--- config.mk ---
export PLATFORM = asap7
export DESIGN_NAME = cus19_branch_unit
export DESIGN_NICKNAME = d
export VERILOG_FILES = /design/src/rtl/cus19_branch_unit.sv
export SDC_FILE = /design/constraint.sdc
export NUM_CORES = 1
export LEC_CHECK = 0
export BUFFER_PORTS_ARGS = -buffer_cell BUFx2_ASAP7_75t_R
export CORE_MARGIN = 1
export CORE_UTILIZATION = 45
export CORNER = WC
export CTS_CLUSTER_DIAMETER = 20
export DETAILED_ROUTE_END_ITERATION = 8
export GPL_ROUTABILITY_DRIVEN = 0
export HOLD_SLACK_MARGIN = 8.0
export PLACE_DENSITY = 0.82
export SYNTH_ARGS = -nofsm -noshare
export SYNTH_HDL_FRONTEND = slang
export SYNTH_SLANG_ARGS = --single-unit
--- constraint.sdc ---
# times in ps, capacitances in fF
create_clock -name clk_in -period 412 [get_ports clk_in]
set_clock_uncertainty 20 [all_clocks]
set_input_delay 103 -clock clk_in [delete_from_list [all_inputs] [get_ports clk_in]]
set_output_delay 103 -clock clk_in [all_outputs]
set_load 10 [all_outputs]
--- src/rtl/cus19_branch_unit.sv ---
// cus19_branch_unit: execute-stage branch resolution for the Custom-19 CPU.
// Compares rs1/rs2 per funct code and registers the next-PC source select.
`default_nettype none

module cus19_branch_unit #(
  parameter int Data_Width = 8
) (
  input  logic                  clk_in,
  input  logic                  rst_in,
  input  logic [Data_Width-1:0] op1_in,
  input  logic [Data_Width-1:0] op2_in,
  input  logic                  branch_en_in,
  input  logic [3:0]            funct_in,
  input  logic                  flush_in,
  output logic [2:0]            pc_src_out,
  output logic                  taken_out,
  output logic                  illegal_out
);

  localparam logic [2:0] PC_SEQ  = 3'b000;
  localparam logic [2:0] PC_BR   = 3'b001;
  localparam logic [2:0] PC_JMP  = 3'b010;
  localparam logic [2:0] PC_CALL = 3'b011;
  localparam logic [2:0] PC_RET  = 3'b100;

  localparam logic [3:0] F_BEQ  = 4'd0;
  localparam logic [3:0] F_BNE  = 4'd1;
  localparam logic [3:0] F_BLT  = 4'd2;
  localparam logic [3:0] F_BGE  = 4'd3;
  localparam logic [3:0] F_BLTU = 4'd4;
  localparam logic [3:0] F_BGEU = 4'd5;
  localparam logic [3:0] F_JMP  = 4'd6;
  localparam logic [3:0] F_CALL = 4'd7;
  localparam logic [3:0] F_RET  = 4'd8;

  logic       eq;
  logic       lt_s;
  logic       lt_u;
  logic       cond;
  logic [2:0] pc_src_next;
  logic       illegal_next;

  assign eq   = (op1_in == op2_in);
  assign lt_s = ($signed(op1_in) < $signed(op2_in));
  assign lt_u = (op1_in < op2_in);

  always_comb begin
    cond         = 1'b0;
    pc_src_next  = PC_SEQ;
    illegal_next = 1'b0;
    if (branch_en_in && !flush_in) begin
      unique case (funct_in)
        F_BEQ:   cond = eq;
        F_BNE:   cond = !eq;
        F_BLT:   cond = lt_s;
        F_BGE:   cond = !lt_s;
        F_BLTU:  cond = lt_u;
        F_BGEU:  cond = !lt_u;
        F_JMP:   pc_src_next = PC_JMP;
        F_CALL:  pc_src_next = PC_CALL;
        F_RET:   pc_src_next = PC_RET;
        default: illegal_next = 1'b1;
      endcase
      if (cond) begin
        pc_src_next = PC_BR;
      end
    end
  end

  // taken is derived from the next select so both registers always agree.
  always_ff @(posedge clk_in or posedge rst_in) begin
    if (rst_in) begin
      pc_src_out  <= PC_SEQ;
      taken_out   <= 1'b0;
      illegal_out <= 1'b0;
    end else begin
      pc_src_out  <= pc_src_next;
      taken_out   <= |pc_src_next;
      illegal_out <= illegal_next;
    end
  end

endmodule

`default_nettype wire

==> reports/metrics.yaml, run 1 <==
cts_buffer_depth: 2
synth-simple-area-share_pct: 19.3
finalCriticalPeriod_ps: 407
ant_nets: 0
synth_xor_xnor_area_share_pct: 17.1
power.density_mw_per_mm2: 2810
synth_flop_cell: "DFFASRHQNx1"
fmax_ghz: 2.46
wirelength_um: 168
grt_start_max_net_pins: 6
m2_usage_pct: 8.84
synth_top_cell_by_area: "DFFASRHQNx1"
path_class: "in2reg"
portBuffers: 28
fin_crit_sh_pct: 98.7
yosys.area.top_type_share_pct: 19.1
rows: 17
nNetsFinal: 149
synth_comb_area_leader: "compound AO/OA/AOI/OAI gates"
cts_root_buffer: "BUFx2"
drv_slew: 0
ctsHoldBuffers: 0
grt_use_total_pct: 5.37
drc: 0
io-pin-count: 29
path_max_fanout: 3
drv_cap: 0
cts_tree: "built"
vias_per_cell: 5.16
synth-seq-cells: 5
tns_ps: 0
syn_inst: 78
die_area_um2: 44.8
cts_sinks: 5
synth_area_leaders: "DFFASRHQNx1 19%, XNOR2x1 11%, INVx1 9.3%, AO211x2 7.1%, AO31x2 7.1%"
grt.m4_usage_pct: 2.14
vias: 816
core_um2: 21.3
synth_area_um2: 9.91
syn2layout_area_growth_pct: 43.4
setup-violations-final: 0
drive_above_1_share_pct: 51.6
n_antenna_cell: 0
die_h_um: 6.69
status: "completed"
arrival_ps: 405
slew-limit-headroom_pct: 74.4
design_area_um2: 14.2
ir_drop_uv: 1340
synth_common_cells: "21 x INVx1, 6 x AO21x1, 6 x XNOR2x1, 5 x DFFASRHQNx1"
firstDrtPassIters: 3
synth_most_common_cell: "INVx1"
power_mw: 0.0400
ys.warnings.count: 1
synth_compound_area_share_pct: 34.1
cts_setup_buffers: 0
start_util_pct: 46.5
synth_adder_area_share_pct: 0
worst_slew_pin_slew_ps: 81.9
synth_cell_types: 26
syn_area_per_cell_um2: 0.127
m3_usage_pct: 11.8
final_util_pct: 66.7
hold_viol_final: 0
cp-end-kind: "register"
dp_hpwl_um: 162
grt_pass1_vias: 870
routedWlPerCell_um: 1.06
cts_buffers: 3
dr.first_iter.drc_count: 6
ys_seq_area_share_pct: 19.1
crit_required_ps: 411
grt_busiest_layer: "M3"
startpoint_type: "primary input"
synthArstFlopShare_pct: 100
fp.dieW_um: 6.69
p_leak_nw: 134
grt_overflow_total: 0
hp-class: "in2async"
rsz0062_at_grt: "no"
cts_resized: 0
whs_ps: 43.7
grt_pass1_wl_um: 303
clkTransAtPathRegs_ps: 17
cts_htree_levels: 1
postPlaceCellArea_um2: 13.9
kinds of logic (layout without fill, tap and decap cells):
group	after synthesis	after routing
other cells	1	5
compound gates	22	22
simple gates	18	18
flops	5	5
xor+xnor	10	10
buf+inv	22	64
cell type report:
class / instances / area, µm²
fill: 133 / 7.10
multi-input combinational: 50 / 7.00
timing repair buffer: 39 / 2.89
sequential: 5 / 1.90
tap: 34 / 0.991
inverter: 21 / 0.933
clock buffer: 4 / 0.292
tie: 5 / 0.219
through the flow:
stage | setup WS (ps) | instances
floorplan | -9.36 | 82
global placement | -48.7 | 154
detailed placement | -53.2 | 154
CTS | 2.84 | 158
global route | 0.292 | 158
finish | 5.35 | 158
worst max-delay path, cell delays in order:
cell	delay, ps
BUFx2	26
XNOR2x1	35
AND4x1	52
OA21x2	36
AO31x2	33
XNOR2x1	33
AND5x2	52
AO221x2	34
where the power goes:
| group | switching, mW | internal (mW) | leakage (nW) |
|---|---|---|---|
| sequential | 0.000100 | 0.00717 | 9.41 |
| clock | 0.00421 | 0.00755 | 3.77 |
| combinational | 0.0101 | 0.0107 | 121 |
path summary, 6_finish.rpt:
check / start / to / slack, ps / depth (start not counted)
min in group clk_in: funct_in[3] / illegal_out$_DFF_PP0_ / 61 / 2
max in group asynchronous: rst_in / illegal_out$_DFF_PP0_ / 310 / 2
worst max-delay path: op2_in[7] / pc_src_out[0]$_DFF_PP0_ / 5 / 8
worst min-delay path: rst_in / pc_src_out[1]$_DFF_PP0_ / 44 / 2
sequential cells by signal, indices dropped and copies added, names as in the netlist:
signal and cells:
pc_src_out 3, taken_out 1, illegal_out 1
routing by layer:
| metal | routed length (µm) | up-vias | part of all wire (%) |
|---|---|---|---|
| M3 | 85 | 52 | 51 |
| M1 | - | 349 | - |
| M2 | 50 | 396 | 30 |
| M5 | 14 | 0 | 8.3 |
| M7 | 0 | - | 0 |
| M6 | 0 | 0 | 0 |
| M4 | 18 | 19 | 11 |
cell usage in the layout (no fill, tap or decap), drive strengths merged:
| cell type | n |
|---|---|
| BUF | 43 |
| INV | 21 |
| XNOR2 | 10 |
| AO21 | 6 |
| DFFASRHQN | 5 |
| TIEHI | 5 |
| AND4 | 4 |
| AO31 | 3 |
| AO211 | 3 |
| AND5 | 3 |
| AO22 | 3 |
| NOR2 | 2 |
| OR3 | 2 |
| OA21 | 2 |
| AND2 | 2 |
| OR2 | 2 |
| AO221 | 2 |
| OA221 | 1 |
| NAND2 | 1 |
| AOI221 | 1 |
| OR4 | 1 |
| AO32 | 1 |
| AND3 | 1 |
Power figures use the tool's default switching activity.
==> run 2: changes to the inputs <==
--- a/config.mk
+++ b/config.mk
@@ -5,15 +5,16 @@
 export SDC_FILE = /design/constraint.sdc
 export NUM_CORES = 1
 export LEC_CHECK = 0
+export ABC_AREA = 1
 export BUFFER_PORTS_ARGS = -buffer_cell BUFx2_ASAP7_75t_R
 export CORE_MARGIN = 1
-export CORE_UTILIZATION = 45
+export CORE_UTILIZATION = 35
 export CORNER = WC
 export CTS_CLUSTER_DIAMETER = 20
 export DETAILED_ROUTE_END_ITERATION = 8
 export GPL_ROUTABILITY_DRIVEN = 0
 export HOLD_SLACK_MARGIN = 8.0
-export PLACE_DENSITY = 0.82
+export PLACE_DENSITY = 0.65
 export SYNTH_ARGS = -nofsm -noshare
 export SYNTH_HDL_FRONTEND = slang
 export SYNTH_SLANG_ARGS = --single-unit
==> reports/metrics.yaml, run 2 <==
status: "completed"
drv_slew: 0  # unchanged
syn2layout_area_growth_pct: 28.4
cts_buffers: 3  # unchanged
rsz0062_at_grt: "no"
synth_top_cell_by_area: "NOR2x1"
synth_area_leaders: "NOR2x1 17%, DFFASRHQNx1 13%, NAND2x1 13%, OAI21x1 9.8%, INVx1 7.0%"
die_area_um2: 70.3  # +57%
fmax_ghz: 2.63  # +7.1%
firstDrtPassIters: 2  # -1
syn_inst: 133  # +71%
finalCriticalPeriod_ps: 380  # -26.8 ps
slew-limit-headroom_pct: 74.6  # +0.18 points
hold_viol_final: 0  # unchanged
vias: 1023  # +25%
startpoint_type: "primary input"
synth_most_common_cell: "NOR2x1"
top_register: "pc_src_out"
io-pin-count: 29  # unchanged
cts_sinks: 5  # unchanged
grt_start_max_net_pins: 6  # unchanged
synth_area_um2: 14.3  # +44%
routedWlPerCell_um: 1.02  # -4.2%
grt_overflow_total: 0  # unchanged
grt.m4_usage_pct: 1.80  # -0.34 points
m3_usage_pct: 9.74  # -2.1 points
whs_ps: 43.4  # -0.315 ps
syn_area_per_cell_um2: 0.107  # -16%
layout.cells.most_common: "BUFx2"
core_um2: 39.2  # +84%
nNetsFinal: 199  # +34%
vias_per_cell: 4.65  # -10%
dr.first_iter.drc_count: 1  # -5
mostFrequentLayoutCells: "39 x BUFx2, 27 x NOR2x1, 23 x INVx1, 21 x NAND2x1, 12 x OAI21x1"
cts_buffer_depth: 2  # unchanged
p_leak_nw: 171  # +27%
start_util_pct: 36.4  # -10 points
portBuffers: 28  # unchanged
m2_usage_pct: 8.11  # -0.73 points
cts_root_buffer: "BUFx2"
path_class: "in2reg"
grt_pass1_wl_um: 409  # +35%
pre_cts_ws_ps: -25.2  # +27.9 ps
largest_reg_flops: 3  # unchanged
path_max_fanout: 5  # +2
wirelength_um: 224  # +33%
yosys.area.top_type_share_pct: 16.5  # -2.6 points
drv_cap: 0  # unchanged
power.density_mw_per_mm2: 2870  # +1.9%
synth_common_cells: "27 x NOR2x1, 23 x INVx1, 21 x NAND2x1, 12 x OAI21x1, 7 x AOI21x1"
clkTransAtPathRegs_ps: 18  # about the same
ys_seq_area_share_pct: 13.3  # -5.8 points
synthArstFlopShare_pct: 100  # unchanged
grt_use_total_pct: 4.44  # -0.93 points
synth_flop_cell: "DFFASRHQNx1"
setup_ws_ps: 32.2  # +26.8 ps
cts_htree_levels: 1  # unchanged
drive_above_1_share_pct: 34.5  # -17 points
cts_resized: 0  # unchanged
ys.warnings.count: 1  # unchanged
worst_slew_pin_slew_ps: 81.3  # -0.576 ps
synth_cell_types: 26  # unchanged
grt_busiest_layer: "M3"
drc: 0  # unchanged
crit_required_ps: 411  # about the same
ant_nets: 0  # unchanged
cts_setup_buffers: 0  # unchanged
arrival_ps: 378  # -27 ps
fin_crit_sh_pct: 92.2  # -6.5 points
cts_tree: "built"
n_antenna_cell: 0  # unchanged
fp.dieW_um: 8.39  # +25%
ctsHoldBuffers: 0  # unchanged
setup-violations-final: 0  # unchanged
ir_drop_uv: 723  # -46%
grt_pass1_vias: 1158  # +33%
dp_hpwl_um: 223  # +38%
synth-seq-cells: 5  # unchanged
die_h_um: 8.39  # +25%
hp-class: "in2async"
rows: 23  # +6
reg_top3: "pc_src_out (3), illegal_out (1), taken_out (1)"
cp-end-kind: "register"
[run 2: cell count changes in the layout (fill, tap and decap cells not counted), sizes merged, moves of 3 or more]
cell	change
XNOR2	-5
AO211	-3
AO22	-3
AOI21	+7
AND5	-3
AO31	-3
XOR2	+8
AO21	-6
NAND2	+22
OAI21	+12
NOR2	+27
[run 2: cell families after synthesis]
logic type / share of synthesized area [%]
AND/OR/NAND/NOR: 40.3
buffers and inverters: 11.6
AO/OA/AOI/OAI: 19.4
XOR/XNOR: 15.0
flip-flops: 13.3
other: 0.306
[run 2: report_power, final]
group	total [mW]	leakage (nW)	internal (mW)	switching [mW]
clock	0.0118	3.77	0.00755	0.00424
combinational	0.0329	158	0.0137	0.0190
sequential	0.00785	9.65	0.00770	0.000145
[run 2: layout make-up]
cell class / count / area [µm²]
well taps: 46 / 1.34
fillers: 239 / 20.9
multi-input cells: 98 / 10.7
flip-flops and latches: 5 / 1.90
inverters: 23 / 1.01
repair buffers: 39 / 2.90
clock buffers: 4 / 0.292
tie cells: 5 / 0.219
[run 2: critical path, stage by stage]
cell and delay, ps:
BUFx2 38, XOR2x1 52, NOR2x2 34, NAND2x1 29, NOR2x1 20, OAI21x1 21
NOR2x1 19, NOR2x1 19, OAI21x1 21, NAND2x1 20
[run 2: per-stage QoR]
step / instance area (µm²) / std cells / TNS (ps) / power, mW / util, %
after floorplan: 14.4 / 137 / 0 / 0.0330 / -
after global placement: 18.0 / 216 / -33.6 / 0.0407 / 46.0
after detailed placement: 18.0 / 216 / -49.6 / 0.0412 / 46.0
after CTS: 18.3 / 220 / 0 / 0.0530 / 46.7
after global routing: 18.3 / 220 / 0 / 0.0549 / 46.7
final: 18.3 / 220 / 0 / 0.0526 / 46.7
[run 2: how the worst max path moves through the flow]
stage,cells after the start,endpoint,from,slack [ps]
floorplan,10,taken_out$_DFF_PP0_,op1_in[6],13
global placement,10,taken_out$_DFF_PP0_,op1_in[6],-17
detailed placement,10,pc_src_out[0]$_DFF_PP0_,op1_in[6],-25
CTS,10,pc_src_out[0]$_DFF_PP0_,op1_in[6],31
global route,10,pc_src_out[0]$_DFF_PP0_,op1_in[6],21
finish,10,pc_src_out[0]$_DFF_PP0_,op1_in[6],32
[run 2: per-layer routing]
layer  routed length, µm  up-vias  share of wire (%)
M7                     0        -                  0
M6                     0        0                  0
M5                    12        0                5.4
M4                    20       13                8.9
M3                   114       33                 51
M2                    77      502                 34
M1                     -      475                  -
